File: src/rtl/button_event_decoder.sv
// -----------------------------------------------------------------------------
// button_event_decoder
//
// Turns a debounced, active-low button level into one-cycle gesture events:
// press / release edges, single click, double click and long press.
// Time is measured in prescaler ticks; one tick occurs every 2**TICK_BITS
// clocks, when the free-running prescaler reads all ones.
//
// Ports
//   clock          in   single clock, everything on the rising edge
//   reset_n        in   synchronous active-low reset
//   level          in   debounced button level (0 = pressed, 1 = released)
//   press_pulse    out  one cycle per press edge
//   release_pulse  out  one cycle per release edge
//   click          out  one cycle when a single short click completes
//   double_click   out  one cycle on the second press of a double click
//   long_press     out  one cycle when a hold reaches LONG_TICKS ticks
//   held           out  high while the registered level is 0
//
// Handshake: none. Inputs are sampled every clock; every output is a flop
// and each pulse is high for exactly one cycle.
// -----------------------------------------------------------------------------
module button_event_decoder #(
   parameter int TICK_BITS    = 10,
   parameter int LONG_TICKS   = 500,
   parameter int DCLICK_TICKS = 200
) (
   input  logic clock,
   input  logic reset_n,
   input  logic level,
   output logic press_pulse,
   output logic release_pulse,
   output logic click,
   output logic double_click,
   output logic long_press,
   output logic held
);

   typedef enum logic [2:0] {
      S_IDLE  = 3'd0,
      S_DOWN1 = 3'd1,
      S_WAIT2 = 3'd2,
      S_DOWN2 = 3'd3,
      S_LONG  = 3'd4
   } state_t;

   localparam logic [9:0] LONG_LAST   = 10'(LONG_TICKS - 1);
   localparam logic [9:0] DCLICK_LAST = 10'(DCLICK_TICKS - 1);
   localparam logic [9:0] TCNT_MAX    = 10'h3FF;

   // Two-stage level pipeline: level_q is the newer sample, level_d the older.
   logic                 level_q;
   logic                 level_d;

   state_t               state_q, state_d;
   logic [TICK_BITS-1:0] presc_q, presc_d;
   logic [9:0]           tcnt_q, tcnt_d;

   logic press_pulse_q,   press_pulse_d;
   logic release_pulse_q, release_pulse_d;
   logic click_q,         click_d;
   logic double_click_q,  double_click_d;
   logic long_press_q,    long_press_d;
   logic held_q,          held_d;

   logic press_edge;
   logic release_edge;
   logic tick;

   always_comb begin
      press_edge   = ~level_q &  level_d;
      release_edge =  level_q & ~level_d;
      tick         = &presc_q;

      presc_d         = presc_q + TICK_BITS'(1);
      press_pulse_d   = press_edge;
      release_pulse_d = release_edge;
      held_d          = ~level_q;

      state_d        = state_q;
      click_d        = 1'b0;
      double_click_d = 1'b0;
      long_press_d   = 1'b0;

      // Within each state the edge is tested first, so an edge that lands on
      // the same cycle as a timeout always takes priority over the timeout.
      case (state_q)
         S_IDLE: begin
            if (press_edge) state_d = S_DOWN1;
         end
         S_DOWN1: begin
            if (release_edge) begin
               state_d = S_WAIT2;
            end else if (tick && (tcnt_q == LONG_LAST)) begin
               state_d      = S_LONG;
               long_press_d = 1'b1;
            end
         end
         S_WAIT2: begin
            if (press_edge) begin
               state_d        = S_DOWN2;
               double_click_d = 1'b1;
            end else if (tick && (tcnt_q == DCLICK_LAST)) begin
               state_d = S_IDLE;
               click_d = 1'b1;
            end
         end
         S_DOWN2: begin
            if (release_edge) state_d = S_IDLE;
         end
         S_LONG: begin
            if (release_edge) state_d = S_IDLE;
         end
         default: begin
            state_d = S_IDLE;
         end
      endcase

      // tcnt measures ticks spent in the current state.
      if (state_d != state_q) begin
         tcnt_d = '0;
      end else if (tick && (tcnt_q != TCNT_MAX)) begin
         tcnt_d = tcnt_q + 10'd1;
      end else begin
         tcnt_d = tcnt_q;
      end
   end

   always_ff @(posedge clock) begin
      if (!reset_n) begin
         level_q         <= 1'b1;
         level_d         <= 1'b1;
         state_q         <= S_IDLE;
         presc_q         <= '0;
         tcnt_q          <= '0;
         press_pulse_q   <= 1'b0;
         release_pulse_q <= 1'b0;
         click_q         <= 1'b0;
         double_click_q  <= 1'b0;
         long_press_q    <= 1'b0;
         held_q          <= 1'b0;
      end else begin
         level_q         <= level;
         level_d         <= level_q;
         state_q         <= state_d;
         presc_q         <= presc_d;
         tcnt_q          <= tcnt_d;
         press_pulse_q   <= press_pulse_d;
         release_pulse_q <= release_pulse_d;
         click_q         <= click_d;
         double_click_q  <= double_click_d;
         long_press_q    <= long_press_d;
         held_q          <= held_d;
      end
   end

   assign press_pulse   = press_pulse_q;
   assign release_pulse = release_pulse_q;
   assign click         = click_q;
   assign double_click  = double_click_q;
   assign long_press    = long_press_q;
   assign held          = held_q;

endmodule

File: config.mk
export PLATFORM = asap7
export DESIGN_NAME = button_event_decoder
export DESIGN_NICKNAME = d
export VERILOG_FILES = /design/src/rtl/button_event_decoder.sv
export SDC_FILE = /design/constraint.sdc
export NUM_CORES = 1
export LEC_CHECK = 0
export ABC_AREA = 1
export BUFFER_PORTS_ARGS = -buffer_cell BUFx3_ASAP7_75t_R
export CAP_MARGIN = 20
export CORE_MARGIN = 1.2
export CORE_UTILIZATION = 55
export CORNER = BC
export CTS_BUF_LIST = BUFx4_ASAP7_75t_R BUFx8_ASAP7_75t_R BUFx16f_ASAP7_75t_R
export DETAILED_ROUTE_END_ITERATION = 6
export PLACE_DENSITY = 0.75
export SLEW_MARGIN = 5
export SYNTH_ARGS = -nofsm -noshare
export SYNTH_HDL_FRONTEND = slang
export SYNTH_SLANG_ARGS = --single-unit
File: constraint.sdc
# times in ps, capacitances in fF
create_clock -name clock -period 360 [get_ports clock]
set_clock_uncertainty 15 [all_clocks]
set_input_delay 36 -clock clock [delete_from_list [all_inputs] [get_ports clock]]
set_output_delay 36 -clock clock [all_outputs]
set_load 2 [all_outputs]
Yosys cells after proc, flatten, opt, wreduce, memory -nomap -nowiden
Cells that the tools add are included.
Storage, ports and cells
  register bits: 31
  input port bits: 3
Cells by class
  add/subtract/negate cells: 2
  eq/ne operators: 8
  multiplexer cells: 10
  bitwise logic cells: 7
  reduce and logical (&&, ||, !) cells: 10
Operators with widths (count)
  $add 10x1->10 const B: 2
  $mux 3: 6
  $pmux 3 s4: 1
  $eq 10x8->1 const B: 1
  $eq 10x9->1 const B: 1
  $ne 10x10->1 const B: 1
  $reduce_and 10->1: 1
  $eq 3x2->1 const B: 2
  $reduce_or 3->1: 2
  $not 1->1: 5
  $reduce_or 2->1: 2
  $eq 3x1->1 const B: 1
  $eq 3x3->1 const B: 1
  $logic_and 1x1->1: 3
  $logic_not 3->1: 1
  $mux 1: 3
  $ne 3x3->1: 1
  $and 1x1->1: 2
  $reduce_and 2->1: 1

Depth between registers and ports, before layout
Gate-level depths: netlist of the first run.
  word-level depth: 7
  mapped depth: 11
  mapped depth without buffers: 9

Worst setup path before layout of the first run
Ideal clock, no wire load.
  path type: register to register
  start point: reg tcnt_q[0]
  end point: reg tcnt_q[8]
  library setup time: 12.0 ps
  arrival: 191.3 ps
  data required time: 333.0 ps
  slack: 141.7 ps
  cell stages (with the launch flop): 11
  cell sequence: DFFHQNx1 -> NOR2x1 -> AND2x4 -> NAND2x2 -> NOR2x2 -> NAND2x1 -> OA21x2 -> BUFx6f -> NOR2x1 -> NOR2x1 -> NOR2x2
Between the ends
  cells in the longest elaborated chain, start to end: 7
RTL lines
  from (decl): RTL line 57  | logic [9:0] tcnt_q, tcnt_d;
  from (signal assigned): RTL line 147  | tcnt_q <= tcnt_d;
  $eq 10x9->1 or $eq 10x8->1 (tied branches): RTL line 94, 103
  $logic_and 1x1->1 (on tied branches): RTL line 94, 103
  $mux 3 (on tied branches): RTL line 94, 103
  $mux 3 (on tied branches): RTL line 92, 100
  $pmux 3 s4: RTL line 87  | case (state_q)
  $ne 3x3->1: RTL line 120  | if (state_d != state_q) begin
  $reduce_or 2->1 (no source line)
Several ways; a longest one is shown, not always the timed one.
A chain may end at the register's enable or synchronous reset.

Worst setup path after layout of the first run
  start point: reg tcnt_q[0]
  end point: reg tcnt_q[4]
Same word-level chain as after synthesis.

==> impl_metrics.py, run 1 <==
metrics = {
    "run_status": {
        "status": "finished clean",
    },
    "synth": {
        "synth-seq-area-share": 0.347,
        "synth_adder_area_share": 0,
        "syn_area_sq_um": 26.1,
        "ys_ff_latch": 31,
        "async_flop_share": 0,
        "yosys-top-cells-area": "DFFHQNx1 (35%), NOR2x1 (11%), NOR2x2 (7.8%), NAND2x1 (7.0%), AND3x1 (4.7%)",
        "synth_area_leader_cell": "DFFHQNx1",
        "yosysWarnings": 1,
        "syn_area_per_cell_sq_um": 0.130,
        "netlist_instances": 201,
        "synth_nets": 204,
        "ys.flop_type": "DFFHQNx1",
        "synth_comb_area_leader": "simple AND/OR/NAND/NOR gates",
        "synth_top_area_frac": 0.347,
        "synth.distinct_cells": 31,
        "synthSimpleGateAreaFrac": 0.449,
        "synth_compound_area_frac": 0.0833,
        "synth-xor-area-share": 0.0498,
    },
    "placed_design": {
        "port_buffers": 8,
        "dp_hpwl_microns": 287,
        "place_congestion": 0.517,
    },
    "drt": {
        "routed_wl_microns": 357,
        "wl_m2_microns": 132,
        "m4WireLength_microns": 23,
        "first_pass_iters": 3,
        "drt_iter0_drc": 19,
        "vias_per_cell": 5.75,
        "via_count": 1488,
        "final_antenna_net_count": 0,
        "avgRoutedWirePerCell_microns": 1.38,
        "drc": 0,
        "dr_wl_m3_microns": 186,
    },
    "hold_path": {
        "hold_depth": 2,
        "hold_path_end": "presc_q[9]$_SDFF_PN0_",
        "worstHoldStart": "reset_n",
        "hold_class": "input pin to register",
    },
    "critical_path": {
        "required_ps": 383,
        "r2r_start": "tcnt_q[0]$_SDFFE_PP0P_",
        "arrival_ps": 252,
        "r2r_setup_slack_ps": 131,
        "cp-start-kind": "register",
        "crit_top_cell": "NOR2x1",
        "worst-path-buf-inv": 0,
        "critical_path.top_delay_family": "simple AND/OR/NAND/NOR gates",
        "crit_fanout": 8,
        "worstPathCellList": "NOR2x1, AND2x4, NAND2x2, NOR2x2, NAND2x1, OA21x2, NOR2x1, NOR2x1, NOR2x2",
        "worst-setup-path-type": "register to register",
        "reg2regPathDepth": 9,
        "reg2reg_to": "tcnt_q[4]$_SDFFE_PP0P_",
        "cpPeakStageDelay_ps": 49,
        "slowest_stage": "DFFHQNx1",
        "worst_setup_path_end_kind": "register",
    },
    "timing": {
        "final-setup-viol-count": 0,
        "slew_violations": 0,
        "tightest_slew_ps": 85.8,
        "period_minus_slack_ps": 229,
        "rsz0062_at_grt": "no",
        "tns_ps": 0,
        "hold_viol_final": 0,
        "fmax_ghz": 4.36,
        "finalCritPeriodShare": 0.637,
        "final.hold.worst_slack_ps": 2.44,
        "relSlewSlack": 0.732,
    },
    "cells_and_area": {
        "fin_nets": 213,
        "drive_gt1_frac": 0.284,
        "antenna_cells": 0,
        "syn2layout_area_growth_pct": 9.62,
    },
    "clock_network": {
        "root_buffer": "BUFx4",
        "clk_pin_slew_ps": 16,
        "cts_max_level": 2,
        "cts_tree": "done",
        "clock_latency_ps": 41,
        "clockBufferDepth": 2,
        "clkSinkCount": 31,
        "cts_buffers": 5,
        "cts_resized": 0,
    },
    "floorplan": {
        "fp-row-count": 24,
        "initial_core_util": 0.591,
        "die_h_microns": 9.28,
        "core_area_sq_um": 44.1,
        "die_w_microns": 9.28,
        "io_pins": 9,
        "die_area_sq_um": 86.2,
    },
    "grt": {
        "grt_max_degree": 18,
        "grt_pass1_wl_microns": 638,
        "track_usage": 0.0568,
        "grt-ovfl-total": 0,
        "grt_pass1_vias": 1523,
    },
    "run": {
        "cap_viol_max_count": 0,
    },
    "power": {
        "power-per-cell-area_nw_per_um2": 9280,
        "ir_worst_vdd_uv": 2140,
        "leakagePower_nw": 16.9,
    },
}
[stage by stage]
step / cell area, sq um / cells / total power, W / util / worst slack (ps)
2_1_floorplan: 26.1 / 201 / 0.000155 / - / 142
4_1_cts: 28.6 / 259 / 0.000267 / 0.648 / 132
5_1_grt: 28.6 / 259 / 0.000272 / 0.648 / 121
3_5_place_dp: 27.5 / 250 / 0.000158 / 0.624 / 126
6_report: 28.6 / 259 / 0.000265 / 0.648 / 131
3_3_place_gp: 27.5 / 250 / 0.000157 / 0.624 / 129
[routing by layer]
| layer | up-vias | GRT usage | part of all wire |
|---|---|---|---|
| M1 | 637 | - | - |
| M2 | 781 | 0.119 | 0.37 |
| M3 | 53 | 0.112 | 0.52 |
| M4 | 17 | 0.0183 | 0.064 |
| M5 | 0 | 0.0268 | 0.039 |
| M6 | 0 | 0 | 0 |
| M7 | - | 0 | 0 |
[cell usage after synthesis, types with 2 or more instances]
master	number
NOR2x2	14
OR2x2	3
OR4x1	3
OAI21x1	5
NAND3x1	4
NAND2x1	21
BUFx2	3
XOR2x2	6
INVx1	26
AND2x2	4
DFFHQNx1	31
OA21x2	3
NOR2x1	34
AOI21x1	9
NAND2x2	5
AND3x1	14
BUFx3	2
[worst register-to-register path: stages, from the launching register on]
cell and delay, ps:
DFFHQNx1 49, NOR2x1 29, AND2x4 26, NAND2x2 14, NOR2x2 12, NAND2x1 11, OA21x2 33, NOR2x1 14
NOR2x1 14, NOR2x2 10
[report_power, final]
| part | switching, W | total [W] | internal, W |
|---|---|---|---|
| Sequential | 0.00000253 | 0.000135 | 0.000132 |
| Clock | 0.0000465 | 0.000112 | 0.0000654 |
| Combinational | 0.0000124 | 0.0000185 | 0.00000611 |
| Total | 0.0000615 | 0.000265 | 0.000204 |
[how the worst max path moves through the flow]
stage / from / to / slack, ps / cells past startpoint
6_report: tcnt_q[0]$_SDFFE_PP0P_ / tcnt_q[4]$_SDFFE_PP0P_ / 131 / 9
5_1_grt: presc_q[0]$_SDFF_PN0_ / tcnt_q[9]$_SDFFE_PP0P_ / 121 / 8
4_1_cts: tcnt_q[0]$_SDFFE_PP0P_ / tcnt_q[4]$_SDFFE_PP0P_ / 132 / 9
3_5_place_dp: tcnt_q[0]$_SDFFE_PP0P_ / tcnt_q[5]$_SDFFE_PP0P_ / 126 / 9
3_3_place_gp: tcnt_q[0]$_SDFFE_PP0P_ / tcnt_q[5]$_SDFFE_PP0P_ / 129 / 9
2_1_floorplan: tcnt_q[0]$_SDFFE_PP0P_ / tcnt_q[8]$_SDFFE_PP0P_ / 142 / 10
[cells in the final DEF (no fill, tap or decap), types with 2 or more instances in the layout]
cell and n:
OAI21x1 5, NAND2x2 5, AND2x2 4, OR2x2 3, OR4x1 3, AND3x1 14
NAND3x1 4, NOR2x2 14, INVx1 26, BUFx4 6, DFFHQNx1 31, AOI21x1 9
BUFx3 8, INVx2 2, XOR2x2 6, NOR2x1 34, OA21x2 3, NAND2x1 21
[flip-flops by register name, indices dropped and copies added, names as in the netlist]
signal and flops:
double_click 1, long_press 1, level_q 1, click 1
press_pulse 1, state_q 3, tcnt_q 10, presc_q 10
level_d 1, held 1, release_pulse 1
[kinds of logic (layout without fill, tap and decap cells)]
kind of cell    after synthesis  count (layout)
buf+inv                      34              44
compound gates               18              18
xor+xnor                      8               8
simple gates                110             110
flops                        31              31
[final cells by class]
cell class | instances | area, sq um
inverters | 27 | 1.20
well taps | 48 | 1.40
clock inverters | 1 | 0.0583
clock buffers | 7 | 0.933
multi-input cells | 136 | 15.2
fillers | 231 | 15.5
flip-flops and latches | 31 | 9.04
repair buffers | 9 | 0.773
[what timing repair did]
| action | 4_1_cts | 5_1_grt |
|---|---|---|
| hold buffers | 1 | 0 |
| hold endpoints to repair | 1 | 0 |
| setup buffers | 0 | 0 |
No activity file was read; power rests on OpenSTA's default activity.
==> run 2, diff against run 1 <==
- clock period: 360 -> 234 ps (I/O delays scaled with it)
==> impl_metrics.py, run 2 (synthesized netlist as in run 1, its figures left out) <==
metrics = {
    "critical_path": {
        "reg2regPathDepth": 8,
        "worstPathCellList": "NOR2x1, NAND2x2, NOR3x1, NAND2x1, OAI21x1, NAND2x1, NAND3x2, NOR2x2",
        "worst_setup_path_end_kind": "register",
        "arrival_ps": 236,
        "critical_path.top_delay_family": "simple AND/OR/NAND/NOR gates",
        "slowest_stage": "DFFHQNx1",
        "worst-path-buf-inv": 0,
        "crit_top_cell": "NAND2x1",
        "cp-startpoint": "tcnt_q[6]$_SDFFE_PP0P_",
        "crit_fanout": 10,
        "r2r_start": "tcnt_q[6]$_SDFFE_PP0P_",
        "cpPeakStageDelay_ps": 46,
        "required_ps": 249,
        "r2r_setup_slack_ps": 12,
        "cp-start-kind": "register",
        "path_depth": 8,
        "worst-setup-path-type": "register to register",
    },
    "cells_and_area": {
        "drive_gt1_frac": 0.326,
        "top_regs": "presc_q: 10 flops, tcnt_q: 10 flops, state_q: 3 flops",
        "antenna_cells": 0,
        "utilization": 0.673,
        "fillers": 229,
        "syn2layout_area_growth_pct": 13.9,
        "final_cell_mix": "NOR2x1 (34), DFFHQNx1 (31), INVx1 (26), NAND2x1 (21), BUFx3 (19)",
        "mostFrequentLayoutCell": "NOR2x1",
        "fin_nets": 226,
    },
    "run_status": {
        "status": "finished clean",
    },
    "drt": {
        "final_antenna_net_count": 0,
        "vias_per_cell": 5.63,
        "via_count": 1530,
        "wl_m2_microns": 128,
        "dr_wl_m3_microns": 191,
        "first_pass_iters": 2,
        "drc": 0,
        "m4WireLength_microns": 22,
        "routed.top_layer": "M5",
        "drt_iter0_drc": 16,
        "avgRoutedWirePerCell_microns": 1.29,
        "routed_wl_microns": 352,
    },
    "grt": {
        "track_usage": 0.0557,
        "grt_pass1_vias": 1536,
        "grt_pass1_wl_microns": 621,
        "grt_max_degree": 18,
        "grt-ovfl-total": 0,
    },
    "clock_network": {
        "cts_max_level": 2,
        "clockBufferDepth": 2,
        "cts_resized": 0,
        "clk_pin_slew_ps": 16,
        "root_buffer": "BUFx4",
        "clock_latency_ps": 41,
        "cts_tree": "done",
        "clkSinkCount": 31,
        "cts_buffers": 5,
    },
    "timing": {
        "final.hold.worst_slack_ps": 1.36,
        "finalCritPeriodShare": 0.947,
        "hold_viol_final": 0,
        "final-setup-viol-count": 0,
        "fmax_ghz": 4.51,
        "tns_ps": 0,
        "relSlewSlack": 0.716,
        "rsz0062_at_grt": "no",
        "slew_violations": 0,
        "finalWorstSetupSlack_ps": 12.4,
        "tightest_slew_ps": 90.8,
        "period_minus_slack_ps": 222,
    },
    "power": {
        "power-per-cell-area_nw_per_um2": 13800,
        "comb_power_share": 0.076,
        "switchingPower_w": 0.0000955,
        "leakagePower_nw": 18.5,
        "power.internal_w": 0.000314,
        "power_frac_clock": 0.420,
        "power_frac_seq": 0.504,
        "ir_worst_vdd_uv": 3750,
        "sw_frac_of_total": 0.233,
    },
    "floorplan": {
        "die_area_sq_um": 86.2,
        "initial_core_util": 0.591,
        "die_w_microns": 9.28,
        "die_h_microns": 9.28,
        "core_area_sq_um": 44.1,
        "fp-row-count": 24,
        "io_pins": 9,
    },
    "run": {
        "cap_viol_max_count": 0,
    },
    "hold_path": {
        "hold_depth": 3,
        "worstHoldStart": "reset_n",
        "hold_class": "input pin to register",
    },
    "placed_design": {
        "port_buffers": 8,
        "pre_cts_slack_ps": 9.75,
        "place_congestion": 0.533,
        "dp_hpwl_microns": 277,
    },
}
[run 2: cell count changes in the layout (fill, tap and decap cells not counted), sizes merged]
cell  change
BUF      +13
[run 2: worst paths after layout]
check,to
worst max-delay path,tcnt_q[5]$_SDFFE_PP0P_
worst min-delay path,presc_q[2]$_SDFF_PN0_
worst max register to register,tcnt_q[5]$_SDFFE_PP0P_
worst min register to register,presc_q[9]$_SDFF_PN0_
[run 2: layer usage]
| metal | global-route usage | vias to the layer above |
|---|---|---|
| M1 | - | 663 |
| M2 | 0.109 | 808 |
| M3 | 0.117 | 47 |
| M4 | 0.0220 | 12 |
| M5 | 0.0205 | 0 |
| M6 | 0 | 0 |
| M7 | 0 | - |
[run 2: power groups by stage]
stage	Combinational (W)	Clock, W	Sequential (W)
after floorplan	0.0000253	0	0.000214
after global placement	0.0000295	0	0.000213
after detailed placement	0.0000300	0	0.000213
after CTS	0.0000312	0.000174	0.000207
after global routing	0.0000327	0.000182	0.000206
final	0.0000311	0.000172	0.000207
[run 2: per-stage QoR]
step | instance area, sq um | total power [W] | instances
6_report | 29.7 | 0.000410 | 272
5_1_grt | 29.7 | 0.000421 | 272
4_1_cts | 29.7 | 0.000412 | 272
3_5_place_dp | 28.5 | 0.000243 | 261
3_3_place_gp | 28.5 | 0.000243 | 261
2_1_floorplan | 26.1 | 0.000239 | 201
[run 2: area by class of cell]
type                    count  area, sq um  share of cell area
repair buffers             22         1.88              0.0634
flip-flops and latches     31         9.04               0.305
inverters                  27         1.20              0.0403
well taps                  48         1.40              0.0472
clock inverters             1       0.0583             0.00196
clock buffers               7        0.933              0.0314
multi-input cells         136         15.2               0.511
[run 2: repair_timing]
item                      in CTS  in global routing
hold buffers                   3                  0
setup buffers                  0                  0
hold endpoints to repair      16                  0
[run 2: worst register-to-register path: cells and delay by family (launching register included)]
family / cells / stage delay [ps]
AO/OA/AOI/OAI: 1 / 9
flip-flops: 1 / 46
AND/OR/NAND/NOR: 7 / 141
==> run 3, diff against run 2 <==
- CORE_UTILIZATION: 55 -> 35
- HOLD_SLACK_MARGIN: not set -> 8.0
- PLACE_DENSITY: 0.75 -> not set
==> impl_metrics.py, run 3 (synthesized netlist as in run 1, its figures left out) <==
metrics = {
    "run_status": {
        "status": "finished clean",
    },
    "critical_path": {
        "reg2reg_to": "tcnt_q[0]$_SDFFE_PP0P_",
        "crit_top_cell": "NAND2x1",
        "arrival_ps": 229,
        "critical_path.top_delay_family": "simple AND/OR/NAND/NOR gates",
        "reg2regPathDepth": 9,
        "cp-start-kind": "register",
        "required_ps": 251,
        "crit_fanout": 10,
        "r2r_start": "tcnt_q[6]$_SDFFE_PP0P_",
        "cpPeakStageDelay_ps": 47,
        "worst-setup-path-type": "register to register",
        "slowest_stage": "DFFHQNx1",
        "r2r_setup_slack_ps": 22,
        "worstPathCellList": "NOR2x1, NAND2x2, NOR3x1, NAND2x1, OAI21x1, NAND2x1, NAND3x2, BUFx6f, NOR2x2",
        "worst_setup_path_end_kind": "register",
        "worst-path-buf-inv": 1,
    },
    "cells_and_area": {
        "final_cell_mix": "NOR2x1 (34), DFFHQNx1 (31), INVx1 (26), NAND2x1 (21), BUFx3 (19)",
        "top_regs": "presc_q: 10 flops, tcnt_q: 10 flops, state_q: 3 flops",
        "multiInputGateArea_sq_um": 15.2,
        "fin_area_sq_um": 30.2,
        "syn2layout_area_growth_pct": 15.9,
        "fin_nets": 230,
        "mostFrequentLayoutCell": "NOR2x1",
        "regArea_sq_um": 9.04,
        "drive_gt1_frac": 0.338,
        "fillers": 371,
        "antenna_cells": 0,
    },
    "timing": {
        "relSlewSlack": 0.839,
        "tightest_slew_ps": 51.5,
        "period_minus_slack_ps": 212,
        "rsz0062_at_grt": "no",
        "final-setup-viol-count": 0,
        "tns_ps": 0,
        "finalCritPeriodShare": 0.905,
        "hold_viol_final": 0,
        "slew_violations": 0,
        "fmax_ghz": 4.72,
    },
    "clock_network": {
        "clk_pin_slew_ps": 16,
        "clock_latency_ps": 41,
        "cts_tree": "done",
        "hold_buffers": 6,
        "clkSinkCount": 31,
        "root_buffer": "BUFx4",
        "cts_setup_buffers": 0,
        "cts_max_level": 2,
        "cts_buffers": 5,
        "cts_resized": 0,
        "clockBufferDepth": 2,
    },
    "floorplan": {
        "initial_core_util": 0.363,
        "io_pins": 9,
        "core_area_sq_um": 71.9,
        "die_w_microns": 11.0,
        "die_area_sq_um": 122,
        "fp-row-count": 31,
        "die_h_microns": 11.0,
    },
    "placed_design": {
        "port_buffers": 8,
        "dp_hpwl_microns": 273,
        "place_congestion": 0.553,
        "dpl_cell_area_sq_um": 29.0,
    },
    "drt": {
        "wl_m2_microns": 160,
        "m4WireLength_microns": 19,
        "avgRoutedWirePerCell_microns": 1.24,
        "vias_per_cell": 5.31,
        "routed_wl_microns": 360,
        "first_pass_iters": 4,
        "via_count": 1541,
        "drc": 0,
        "final_antenna_net_count": 0,
        "drt_iter0_drc": 26,
        "dr_wl_m3_microns": 169,
    },
    "power": {
        "power_w": 0.000382,
        "power.internal_w": 0.000282,
        "leakagePower_nw": 18.6,
        "sw_frac_of_total": 0.261,
        "switchingPower_w": 0.0000997,
        "power-per-cell-area_nw_per_um2": 12600,
        "power_frac_seq": 0.541,
        "comb_power_share": 0.091,
        "ir_worst_vdd_uv": 2720,
        "power_frac_clock": 0.368,
    },
    "run": {
        "cap_viol_max_count": 0,
    },
    "hold_path": {
        "hold_path_end": "state_q[2]$_SDFF_PN0_",
        "worstHoldStart": "reset_n",
        "hold_depth": 5,
        "hold_class": "input pin to register",
    },
    "grt": {
        "track_usage": 0.0392,
        "grt_max_degree": 15,
        "grt_pass1_vias": 1467,
        "grt_pass1_wl_microns": 619,
        "grt-ovfl-total": 0,
    },
}
run 3: through the flow:
step	hold slack (ps)	instances	setup slack, ps	utilization
2_1_floorplan	13.6	201	15.7	-
3_3_place_gp	24.2	276	18.3	0.404
3_5_place_dp	24.4	276	17.0	0.404
4_1_cts	11.3	290	21.2	0.421
5_1_grt	13.9	290	14.0	0.421
6_report	12.5	290	22.2	0.421
run 3: cell type report:
class | count | share of cell area
Multi-Input combinational cell | 136 | 0.502
Tap cell | 62 | 0.0598
Inverter | 27 | 0.0396
Clock buffer | 6 | 0.0203
Sequential cell | 31 | 0.299
Timing Repair Buffer | 26 | 0.0743
Clock inverter | 2 | 0.00482
run 3: worst reg2reg max path: cells and delay by family (launching register included):
| kind | cells | stage delay (ps) |
|---|---|---|
| AOI/OAI and AO/OA | 1 | 9 |
| DFF | 1 | 47 |
| and+or+nand+nor | 7 | 111 |
| buffers and inverters | 1 | 22 |
run 3: worst max-delay path by stage:
stage / start / end / slack [ps] / cells after the start
after detailed placement: tcnt_q[0]$_SDFFE_PP0P_ / tcnt_q[3]$_SDFFE_PP0P_ / 17 / 9
final: tcnt_q[6]$_SDFFE_PP0P_ / tcnt_q[0]$_SDFFE_PP0P_ / 22 / 9
after CTS: presc_q[0]$_SDFF_PN0_ / tcnt_q[5]$_SDFFE_PP0P_ / 21 / 8
after global routing: presc_q[0]$_SDFF_PN0_ / tcnt_q[8]$_SDFFE_PP0P_ / 14 / 8
after global placement: tcnt_q[0]$_SDFFE_PP0P_ / tcnt_q[4]$_SDFFE_PP0P_ / 18 / 9
after floorplan: tcnt_q[0]$_SDFFE_PP0P_ / tcnt_q[8]$_SDFFE_PP0P_ / 16 / 10
run 3: metal layers:
layer  vias to the layer above  global-route usage  share of wire
M4                          12              0.0157          0.053
M5                           0              0.0162          0.031
M3                          36              0.0739           0.47
M6                           0                   0              0
M2                         821              0.0859           0.44
M7                           -                   0              0
M1                         672                   -              -
run 3: power groups by stage:
| stage | sequential, W | clock, W | combinational, W |
|---|---|---|---|
| 2_1_floorplan | 0.000214 | 0 | 0.0000253 |
| 3_3_place_gp | 0.000213 | 0 | 0.0000324 |
| 3_5_place_dp | 0.000213 | 0 | 0.0000325 |
| 4_1_cts | 0.000206 | 0.000143 | 0.0000348 |
| 5_1_grt | 0.000206 | 0.000149 | 0.0000363 |
| 6_report | 0.000206 | 0.000141 | 0.0000346 |
